<file path="src/rtl/hazard_ctrl.sv">
// hazard_ctrl: stall/flush/forwarding control for a 5-stage MIPS pipeline.
// Define HAZARD_FORWARDING_EN for load-use-only stalls with live forward selects.
module hazard_ctrl #(
    parameter int CNT_W = 16
) (
    input  logic             clk,
    input  logic             reset,
    input  logic [4:0]       id_rs,
    input  logic [4:0]       id_rt,
    input  logic             id_uses_rs,
    input  logic             id_uses_rt,
    input  logic [4:0]       ex_rs,
    input  logic [4:0]       ex_rt,
    input  logic [4:0]       ex_dest,
    input  logic             ex_regWrite,
    input  logic             ex_memRead,
    input  logic [4:0]       mem_dest,
    input  logic             mem_regWrite,
    input  logic [4:0]       wb_dest,
    input  logic             wb_regWrite,
    input  logic             branch_taken,
    output logic             pc_write,
    output logic             if_id_write,
    output logic             id_ex_bubble,
    output logic             if_id_flush,
    output logic             id_ex_flush,
    output logic             ex_mem_flush,
    output logic [1:0]       fwd_a_sel,
    output logic [1:0]       fwd_b_sel,
    output logic [CNT_W-1:0] stall_cycles,
    output logic [CNT_W-1:0] flush_events
);
    typedef enum logic {RUN, STALL} state_t;
    state_t           r_state, w_state_nxt;
    logic [1:0]       r_stall_left, w_stall_left_nxt;
    logic [CNT_W-1:0] r_stall_cycles, r_flush_events;
    logic [1:0]       w_need;
    logic             w_ex_match;

    function automatic logic f_match(input logic we, input logic [4:0] dest,
                                     input logic [4:0] rs, input logic [4:0] rt,
                                     input logic urs, input logic urt);
        return we && dest != 5'd0 && ((urs && dest == rs) || (urt && dest == rt));
    endfunction

    assign w_ex_match = f_match(ex_regWrite, ex_dest, id_rs, id_rt, id_uses_rs, id_uses_rt);

`ifdef HAZARD_FORWARDING_EN
    logic w_unused;
    assign w_unused = 1'b0;
    assign w_need = {1'b0, w_ex_match && ex_memRead};
    assign fwd_a_sel = !reset ? 2'd0 :
                       (mem_regWrite && mem_dest != 5'd0 && mem_dest == ex_rs) ? 2'd1 :
                       (wb_regWrite && wb_dest != 5'd0 && wb_dest == ex_rs) ? 2'd2 : 2'd0;
    assign fwd_b_sel = !reset ? 2'd0 :
                       (mem_regWrite && mem_dest != 5'd0 && mem_dest == ex_rt) ? 2'd1 :
                       (wb_regWrite && wb_dest != 5'd0 && wb_dest == ex_rt) ? 2'd2 : 2'd0;
`else
    logic w_mem_match, w_wb_match, w_unused;
    assign w_unused    = ^{ex_rs, ex_rt, ex_memRead};
    assign w_mem_match = f_match(mem_regWrite, mem_dest, id_rs, id_rt, id_uses_rs, id_uses_rt);
    assign w_wb_match  = f_match(wb_regWrite, wb_dest, id_rs, id_rt, id_uses_rs, id_uses_rt);
    assign w_need      = w_ex_match ? 2'd3 : w_mem_match ? 2'd2 : w_wb_match ? 2'd1 : 2'd0;
    assign fwd_a_sel   = 2'd0;
    assign fwd_b_sel   = 2'd0;
`endif

    // Outputs are forced to their reset values combinationally while reset is low.
    always_comb begin
        w_state_nxt      = r_state;
        w_stall_left_nxt = r_stall_left;
        pc_write         = 1'b1;
        if_id_write      = 1'b1;
        id_ex_bubble     = 1'b0;
        if_id_flush      = 1'b0;
        id_ex_flush      = 1'b0;
        ex_mem_flush     = 1'b0;
        if (!reset) begin
            pc_write     = 1'b0;
            if_id_write  = 1'b0;
            id_ex_bubble = 1'b1;
        end else if (branch_taken) begin
            if_id_flush      = 1'b1;
            id_ex_flush      = 1'b1;
            ex_mem_flush     = 1'b1;
            w_state_nxt      = RUN;
            w_stall_left_nxt = 2'd0;
        end else if (r_state == STALL) begin
            pc_write         = 1'b0;
            if_id_write      = 1'b0;
            id_ex_bubble     = 1'b1;
            w_stall_left_nxt = r_stall_left - 2'd1;
            w_state_nxt      = (r_stall_left <= 2'd1) ? RUN : STALL;
        end else if (w_need != 2'd0) begin
            pc_write     = 1'b0;
            if_id_write  = 1'b0;
            id_ex_bubble = 1'b1;
            if (w_need >= 2'd2) begin
                w_stall_left_nxt = w_need - 2'd1;
                w_state_nxt      = STALL;
            end
        end
    end

    always_ff @(posedge clk or negedge reset) begin
        if (!reset) begin
            r_state        <= RUN;
            r_stall_left   <= 2'd0;
            r_stall_cycles <= '0;
            r_flush_events <= '0;
        end else begin
            r_state      <= w_state_nxt;
            r_stall_left <= w_stall_left_nxt;
            if (id_ex_bubble && r_stall_cycles != '1)
                r_stall_cycles <= r_stall_cycles + 1'b1;
            if (branch_taken && r_flush_events != '1)
                r_flush_events <= r_flush_events + 1'b1;
        end
    end

    assign stall_cycles = r_stall_cycles;
    assign flush_events = r_flush_events;
endmodule

</file>
<file path="config.mk">
export PLATFORM = asap7
export DESIGN_NAME = hazard_ctrl
export DESIGN_NICKNAME = d
export VERILOG_FILES = /design/src/rtl/hazard_ctrl.sv
export SDC_FILE = /design/constraint.sdc
export NUM_CORES = 1
export LEC_CHECK = 0
export BUFFER_PORTS_ARGS = -buffer_cell BUFx2_ASAP7_75t_R
export CAP_MARGIN = 15
export CORE_ASPECT_RATIO = 1.2
export CORE_UTILIZATION = 49
export CORNER = TC
export CTS_CLUSTER_DIAMETER = 8
export CTS_CLUSTER_SIZE = 20
export DETAILED_ROUTE_END_ITERATION = 8
export PLACE_DENSITY = 0.86
export SETUP_SLACK_MARGIN = 30.0
export SYNTH_ARGS = -nofsm -noshare
export SYNTH_HDL_FRONTEND = slang
export SYNTH_SLANG_ARGS = --single-unit
</file>
<file path="constraint.sdc">
# times in ps, capacitances in fF
create_clock -name clk -period 390 [get_ports clk]
set_input_delay 39 -clock clk [delete_from_list [all_inputs] [get_ports clk]]
set_output_delay 39 -clock clk [all_outputs]
set_load 3 [all_outputs]
</file>
==> results of run 1 <==
==> flip-flops by register name (all words and copies together) (netlist names) <==
register and count:
r_stall_left 2, flush_events 16, r_state 1, stall_cycles 16
==> routing by layer <==
metal  wire length (microns)  track usage, %
M7                         0               0
M6                         0               0
M5                        35            3.00
M4                        89            3.32
M3                       387            16.5
M2                       238            15.8
==> cell families (layout without fill, tap and decap cells) <==
logic type	count (synthesis)	count (layout)	synth area share, %
compound gates	43	43	13.0
xor+xnor	40	40	16.4
buf+inv	64	140	9.32
flops	35	35	33.9
other cells	2	39	0.224
simple gates	101	101	27.1
==> placed cells by master (no fill, tap or decap), types with 2 or more instances in the layout <==
cell,netlist,final
AND2x2,8,8
INVx1,41,40
AND3x1,5,5
AO21x1,5,5
BUFx6f,2,4
XNOR2x2,39,39
AND4x1,16,16
NAND3x1,11,11
OA21x2,7,7
OR5x1,10,10
OR2x2,3,3
OAI21x1,14,14
AO32x1,3,3
NOR2x1,2,2
BUFx2,19,75
BUFx8,0,2
AOI211x1,3,3
TIELOx1,1,4
OR4x1,15,15
BUFx3,2,17
DFFASRHQNx1,35,35
OA211x2,4,4
NAND2x1,5,5
TIEHIx1,1,35
AOI21x1,4,4
OR3x1,25,25
==> critical path, stage by stage (launching register included) <==
cell and delay [ps]:
DFFASRHQNx1 67, OR5x1 49, OR4x1 48, OR3x1 42, OR3x1 43, INVx2 16
AND4x1 40, XNOR2x2 28
==> stage by stage <==
step                      instance area, sq um  setup WS, ps  setup TNS (ps)  power (mW)  instances
after global placement                    47.6          28.5               0       0.296        455
after floorplan                           40.7         -2.14           -2.77       0.244        322
final                                     48.9          39.7               0       0.371        468
after detailed placement                  47.6          22.7               0       0.300        455
after CTS                                 48.6          34.3               0       0.373        466
after global routing                      48.9          32.7               0       0.385        468
==> power breakdown <==
part | internal [mW] | switching, mW | leakage, nW
Combinational | 0.0910 | 0.0920 | 29.8
Sequential | 0.107 | 0.0128 | 5.69
Clock | 0.0314 | 0.0369 | 0.921
==> cell type report <==
class | instances | area [sq um] | area share, %
Sequential cell | 35 | 13.3 | 27.1
Multi-Input combinational cell | 184 | 22.1 | 45.2
Tap cell | 70 | 2.04 | 4.18
Clock buffer | 7 | 0.714 | 1.46
Inverter | 41 | 1.81 | 3.70
Clock inverter | 1 | 0.0875 | 0.179
Timing Repair Buffer | 91 | 7.17 | 14.7
Tie cell | 39 | 1.71 | 3.49
==> repair_timing <==
action	in CTS	in global routing
gates resized for setup	0	1
setup buffers	3	2
setup endpoints to repair	1	7
==> worst paths after layout <==
kind                       slack [ps]        startpoint               end
setup / recovery                   40   flush_events[0]  flush_events[13]
min in group clk                   30      branch_taken   r_stall_left[0]
hold / removal                     -1             reset  stall_cycles[15]
setup reg to reg                   40   flush_events[0]  flush_events[13]
hold reg to reg                    61  flush_events[12]  flush_events[12]
max in group asynchronous         340             reset  stall_cycles[13]
==> results.json, run 1 <==
{
  "status": "finished with violations",
  "violations": "negative hold slack",
  "rsz0062_at_grt": "false",
  "diodes": 0,
  "yosysTopAreaCell": "DFFASRHQNx1",
  "hold_buffers": 0,
  "worstMarginPinSlew_ps": 142,
  "maxCapViolCount": 0,
  "vias_per_cell": 6.35,
  "vdd_drop_max_v": 0.00228,
  "synth_top_area_share_pct": 33.9,
  "critPathKind": "reg2reg",
  "remaining_drc_errors": 0,
  "clock-sinks": 35,
  "fmax_ghz": 2.86,
  "setup_viol_count_final": 0,
  "grt_usage_pct": 7.90,
  "cp.required_ps": 427,
  "routedWlPerCell_microns": 1.60,
  "hpwl_microns": 591,
  "start_util_pct": 51.1,
  "vias": 2971,
  "grt_overflow": 0,
  "power_density_nw_per_um2": 7590,
  "cp_max_fo": 4,
  "cp-start-kind": "flip-flop",
  "hold_viol": 1,
  "clock_latency_ps": 53,
  "grt_pass1_vias": 2882,
  "maxSlewViolCount": 0,
  "synth.area.top_cells": "DFFASRHQNx1 34%, XNOR2x2 16%, OR3x1 5.6%",
  "grt_pass1_wl_microns": 1250,
  "min_path_type": "in2async",
  "synth_common_cells": "41 x INVx1, 39 x XNOR2x2, 35 x DFFASRHQNx1, 25 x OR3x1, 19 x BUFx2",
  "endpoint_kind": "flip-flop",
  "final_util_pct": 63.9,
  "synth-seq-area-share_pct": 33.9,
  "cts_tree": "done",
  "synth_seq_cells": 35,
  "drive_above_1_share_pct": 40.7,
  "fill_cells": 426,
  "drt_iter0_drc": 57,
  "syn2layout_area_growth_pct": 25.1,
  "yosys_warnings": 1,
  "cts_made_buffers": 5,
  "slew_headroom_pct": 55.5,
  "nets": 441,
  "die_h_microns": 11.8,
  "port_buffers": 70,
  "worstPathArrival_ps": 387,
  "num_io_pins": 86,
  "grt_start_max_net_pins": 67,
  "dieArea_sq_um": 120,
  "drt_wl_total_microns": 750,
  "cts-htree-levels": 2,
  "row_count": 35,
  "reg2reg_depth": 7,
  "synthCells": 285,
  "firstDrtPassIters": 4,
  "holdWs_ps": -1.08,
  "die-width_microns": 10.2,
  "p_leak_nw": 36.5,
  "core_region_area_sq_um": 76.5,
  "clockRootBuffer": "BUFx2",
  "clkTransAtPathRegs_ps": 34,
  "ant_nets": 0,
  "avgSynthCellArea_sq_um": 0.137,
  "synth_most_common_cell": "INVx1",
  "fin_crit_ps": 350,
  "synth_ff_type": "DFFASRHQNx1",
  "place.gp.congestion": 0.540,
  "synth_area_sq_um": 39.1,
  "synth-async-reset-ratio_pct": 100,
  "cts_max_path_buffers": 2,
  "fin_skew_ps": 4.73,
  "synth_cell_type_count": 30,
  "fin_crit_sh_pct": 89.8
}
Note: power is estimated with default switching activity, not from simulation.
==> run 2, diff against run 1 <==
==> constraint.sdc (replaced) <==
# times in ps, capacitances in fF
create_clock -name clk -period 390 [get_ports clk]
set_input_delay 19.5 -clock clk [delete_from_list [all_inputs] [get_ports clk]]
set_output_delay 19.5 -clock clk [all_outputs]
set_load 3 [all_outputs]
==> run 2 against run 1 <==
Compared with the run above:
- clock skew rose by 0.17 ps
- utilization fell by 0.38 points
- sequential power barely moved
- non-clock buffer count fell by 1
- first-iteration DRC count rose by 40%
- power fell by 1.1%
- die area did not move
- largest power group unchanged
- largest cell class unchanged
- the run now ends clean
==> results.json, run 2 (synthesis gave the netlist of run 1 again) <==
{
  "status": "finished, final reports clean",
  "maxSlewViolCount": 0,
  "grt_pass1_vias": 2932,
  "die-width_microns": 10.2,
  "final_cell_area_sq_um": 48.6,
  "place.gp.congestion": 0.549,
  "drive_above_1_share_pct": 40.6,
  "wl_m2_microns": 242,
  "core_region_area_sq_um": 76.5,
  "diodes": 0,
  "r2r_start": "flush_events[1]",
  "routedWlPerCell_microns": 1.62,
  "seq_area_sq_um": 13.3,
  "ant_nets": 0,
  "drt_wl_total_microns": 756,
  "holdWs_ps": 2.16,
  "power_density_nw_per_um2": 7550,
  "firstDrtPassIters": 4,
  "maxCapViolCount": 0,
  "internal_power_mw": 0.225,
  "vias_per_cell": 6.37,
  "cts_tree": "done",
  "cts-htree-levels": 2,
  "finalPower_mw": 0.367,
  "grt_usage_pct": 8.20,
  "cp-start-kind": "flip-flop",
  "remaining_drc_errors": 0,
  "clock_latency_ps": 53,
  "m3_usage_pct": 16.8,
  "cts_max_path_buffers": 2,
  "clkTransAtPathRegs_ps": 35,
  "busiest_layer": "M3",
  "clock-sinks": 35,
  "fmax_ghz": 2.84,
  "wl_m3_microns": 389,
  "wl_m4_microns": 86,
  "critPathKind": "reg2reg",
  "min_path_type": "in2async",
  "switching_share_pct": 38.7,
  "p_leak_nw": 35.6,
  "p_clk_share_pct": 17.6,
  "fin_skew_ps": 4.90,
  "die_h_microns": 11.8,
  "seqPwrFrac_pct": 32.9,
  "clockRootBuffer": "BUFx2",
  "m2_usage_pct": 16.6,
  "rsz0062_at_grt": "true",
  "grt_pass1_wl_microns": 1290,
  "drt_iter0_drc": 80,
  "vdd_drop_max_v": 0.00230,
  "grt_overflow": 0,
  "final_common_cell": "BUFx2",
  "power.switching_mw": 0.142,
  "hold_viol": 0,
  "cts_made_buffers": 5,
  "row_count": 35,
  "place_area_sq_um": 47.3,
  "num_io_pins": 86,
  "vias": 2977,
  "slew_headroom_pct": 61.9,
  "worstPathArrival_ps": 390,
  "fin_crit_sh_pct": 90.4,
  "cp.required_ps": 427,
  "endpoint_kind": "flip-flop",
  "port_buffers": 70,
  "use_m4_pct": 3.36,
  "setup_viol_count_final": 0,
  "fin_crit_ps": 353,
  "nets": 440,
  "hpwl_microns": 595,
  "dieArea_sq_um": 120,
  "fill_cells": 432,
  "worstMarginPinSlew_ps": 122,
  "crit_start": "flush_events[1]",
  "regToRegSetupSlack_ps": 37,
  "syn2layout_area_growth_pct": 24.3,
  "power.share.combinational_pct": 49.6,
  "grt_start_max_net_pins": 67,
  "start_util_pct": 51.1,
  "cp_max_fo": 4,
  "most-common-layout-cells": "77 x BUFx2, 40 x INVx1, 39 x XNOR2x2",
  "multiInputGateArea_sq_um": 22.1
}
-- run 2: cell types whose count changed in the layout (fill, tap and decap cells not counted), sizes merged --
cell,before,now
BUF,98,97
-- run 2: path summary, 6_finish.rpt --
path,endpoint,cells after the start
max in group asynchronous,flush_events[6],3
max reg2reg,flush_events[13],7
max,flush_events[13],7
min,stall_cycles[15],3
min reg2reg,flush_events[12],1
min in group clk,r_stall_left[0],3
-- run 2: metal layers --
layer | part of all wire [%] | vias to the layer above
M3 | 51 | 173
M7 | 0 | -
M1 | - | 1162
M5 | 5.0 | 0
M2 | 32 | 1607
M6 | 0 | 0
M4 | 11 | 35
-- run 2: critical path: stages (launching register included) --
cell and delay, ps:
DFFASRHQNx1 75, OR5x1 45, OR4x1 48, OR3x1 42, OR3x1 42, INVx2 16, AND4x1 40, XNOR2x2 28
-- run 2: through the flow --
step / util [%] / worst slack, ps / std cells / setup TNS (ps)
floorplan: - / -2.14 / 322 / -2.77
global placement: 61.7 / 28.2 / 452 / 0
detailed placement: 61.7 / 24.1 / 452 / 0
CTS: 63.2 / 30.4 / 465 / 0
global route: 63.5 / 27.1 / 467 / 0
finish: 63.5 / 37.4 / 467 / 0
-- run 2: area by class of cell --
class / count / area share, %
Clock buffer: 7 / 1.32
Clock inverter: 1 / 0.180
Inverter: 41 / 3.72
Multi-Input combinational cell: 184 / 45.5
Sequential cell: 35 / 27.3
Tap cell: 70 / 4.20
Tie cell: 39 / 3.51
Timing Repair Buffer: 90 / 14.3
-- run 2: power by group through the flow --
stage          sequential, mW  clock, mW  combinational (mW)
4_1_cts                 0.121     0.0651               0.180
5_1_grt                 0.122     0.0681               0.191
3_3_place_gp            0.128          0               0.163
2_1_floorplan           0.132          0               0.112
6_report                0.121     0.0645               0.182
3_5_place_dp            0.129          0               0.166
-- run 2: timing repair --
item	in CTS	in global routing
endpoints found under the hold margin	35	0
resized for setup	0	1
pin swaps	0	3
endpoints found under the setup margin	3	3
setup buffers	4	2
hold buffers	1	0
==> run 3, diff against run 2 <==
--- a/config.mk
+++ b/config.mk
@@ -15,2 +15,3 @@
 export DETAILED_ROUTE_END_ITERATION = 8
+export GPL_ROUTABILITY_DRIVEN = 0
 export PLACE_DENSITY = 0.86
--- a/constraint.sdc
+++ b/constraint.sdc
@@ -4,2 +4,2 @@
 set_output_delay 19.5 -clock clk [all_outputs]
-set_load 3 [all_outputs]
+set_load 0.5 [all_outputs]
==> run 3 against run 2 <==
Compared with the run above:
- highest routed layer unchanged
- worst setup slack worse by 0.11 ps
- fmax about the same
- critical path depth unchanged
- critical path type unchanged
- register-to-register slack about the same
- routed wire length down 0.13%
- cell count up 0.21%
- clock power down 21%
- first-iteration DRC count down 33%
==> results.json, run 3 (synthesis gave the netlist of run 1 again) <==
{
  "diodes": 0,
  "p_leak_nw": 35.5,
  "crit_slowest_cell": "DFFASRHQNx1",
  "grt_usage_pct": 8.02,
  "power.share.combinational_pct": 49.4,
  "die_h_microns": 11.8,
  "fin_crit_sh_pct": 90.4,
  "cp_max_fo": 19,
  "cts_max_path_buffers": 2,
  "clock_latency_ps": 52,
  "hpwl_microns": 591,
  "dp_slack_ps": 22.5,
  "worstPathArrival_ps": 388,
  "switching_share_pct": 35.4,
  "maxSlewViolCount": 0,
  "fin_crit_ps": 353,
  "seqPwrFrac_pct": 35.6,
  "drt_iter0_drc": 54,
  "vias_per_cell": 6.35,
  "cp-start-kind": "flip-flop",
  "worstPathCellList": "OR5x2, OR5x1, OR4x1, NOR3x2, BUFx6f, OR5x1, AND4x1",
  "cp.required_ps": 425,
  "vias": 2971,
  "clock-sinks": 35,
  "min_path_type": "in2async",
  "endpoint_kind": "flip-flop",
  "final_common_cell": "BUFx2",
  "num_io_pins": 86,
  "clkTransAtPathRegs_ps": 33,
  "remaining_drc_errors": 0,
  "cts_made_buffers": 5,
  "cpMostUsedCell": "OR5x1",
  "internal_power_mw": 0.219,
  "fmax_ghz": 2.84,
  "drt_wl_total_microns": 755,
  "most-common-layout-cells": "77 x BUFx2, 40 x INVx1, 39 x XNOR2x2",
  "fin_setup_tns_ps": 0,
  "grt_pass1_wl_microns": 1260,
  "power.switching_mw": 0.120,
  "power_density_nw_per_um2": 6980,
  "worstMarginPinSlew_ps": 118,
  "setup_ws_ps": 37.3,
  "status": "finished, final reports clean",
  "nets": 442,
  "die-width_microns": 10.2,
  "cts-htree-levels": 2,
  "start_util_pct": 51.1,
  "dieArea_sq_um": 120,
  "maxCapViolCount": 0,
  "fin_skew_ps": 5.70,
  "vdd_drop_max_v": 0.00203,
  "row_count": 35,
  "hold_viol": 0,
  "critPathKind": "reg2reg",
  "firstDrtPassIters": 4,
  "slew_headroom_pct": 63.3,
  "routedWlPerCell_microns": 1.61,
  "ant_nets": 0,
  "grt_overflow": 0,
  "syn2layout_area_growth_pct": 24.2,
  "grt_pass1_vias": 2892,
  "clockRootBuffer": "BUFx2",
  "rsz0062_at_grt": "false",
  "core_region_area_sq_um": 76.5,
  "crit_path_max_incr_delay_ps": 66,
  "grt_start_max_net_pins": 67,
  "cts_tree": "done",
  "port_buffers": 70,
  "drive_above_1_share_pct": 41.0,
  "p_clk_share_pct": 15.0,
  "setup_viol_count_final": 0
}
-- run 3: changes by cell type in the layout (fill, tap and decap cells not counted) --
cell,before,now
BUFx10,1,0
BUFx3,17,19
INVx3,0,1
INVx4,1,0
OR5x1,10,9
OR5x2,0,1
-- run 3: per-layer routing --
layer	GRT usage [%]	vias to the layer above	wire length, microns
M3	16.5	172	389
M2	16.2	1598	246
M4	3.53	36	84
M6	0	0	0
M7	0	-	0
M5	3.04	0	35
M1	-	1165	-
-- run 3: repair_timing --
action,4_1_cts,5_1_grt
pin swaps,1,0
gates resized for setup,1,1
hold buffers,1,0
endpoints found under the hold margin,35,0
setup buffers,2,6
endpoints found under the setup margin,10,1
-- run 3: power by group through the flow --
stage / clock network (mW) / registers (mW) / logic [mW]
floorplan: 0 / 0.132 / 0.0912
finish: 0.0510 / 0.121 / 0.167
CTS: 0.0520 / 0.123 / 0.152
detailed placement: 0 / 0.128 / 0.148
global placement: 0 / 0.127 / 0.146
global route: 0.0558 / 0.122 / 0.177
-- run 3: cell type report --
class | instances | area [sq um]
Tap cell | 70 | 2.04
Timing Repair Buffer | 92 | 7.13
Clock buffer | 6 | 0.437
Tie cell | 39 | 1.71
Multi-Input combinational cell | 184 | 22.1
Inverter | 41 | 1.81
Sequential cell | 35 | 13.3
Clock inverter | 1 | 0.0729
Fill cell | 437 | 28.0
-- run 3: path summary, 6_finish.rpt --
path                             startpoint               end  slack, ps  cells past startpoint
setup / recovery            stall_cycles[0]   stall_cycles[5]         37                      7
hold / removal                        reset   stall_cycles[8]          3                      3
setup reg to reg            stall_cycles[0]   stall_cycles[5]         37                      7
hold reg to reg            flush_events[12]  flush_events[12]         62                      1
max in group asynchronous             reset  flush_events[13]        345                      3
min in group clk               branch_taken   r_stall_left[0]         13                      3
-- run 3: per-stage QoR --
step,power [mW],cells,cell area (sq um),hold WS (ps),util (%)
after floorplan,0.223,322,40.7,-1.66,-
final,0.339,468,48.6,2.85,63.4
after global routing,0.355,468,48.6,0.741,63.4
after detailed placement,0.275,452,47.3,52.2,61.7
after CTS,0.327,462,48.0,4.26,62.7
after global placement,0.273,452,47.3,51.4,61.7
-- run 3: worst max-delay path: cells and delay by family, from the launching register on --
| kind | cells | cell delay [ps] |
|---|---|---|
| simple gates | 6 | 238 |
| buf+inv | 1 | 28 |
| flops | 1 | 66 |
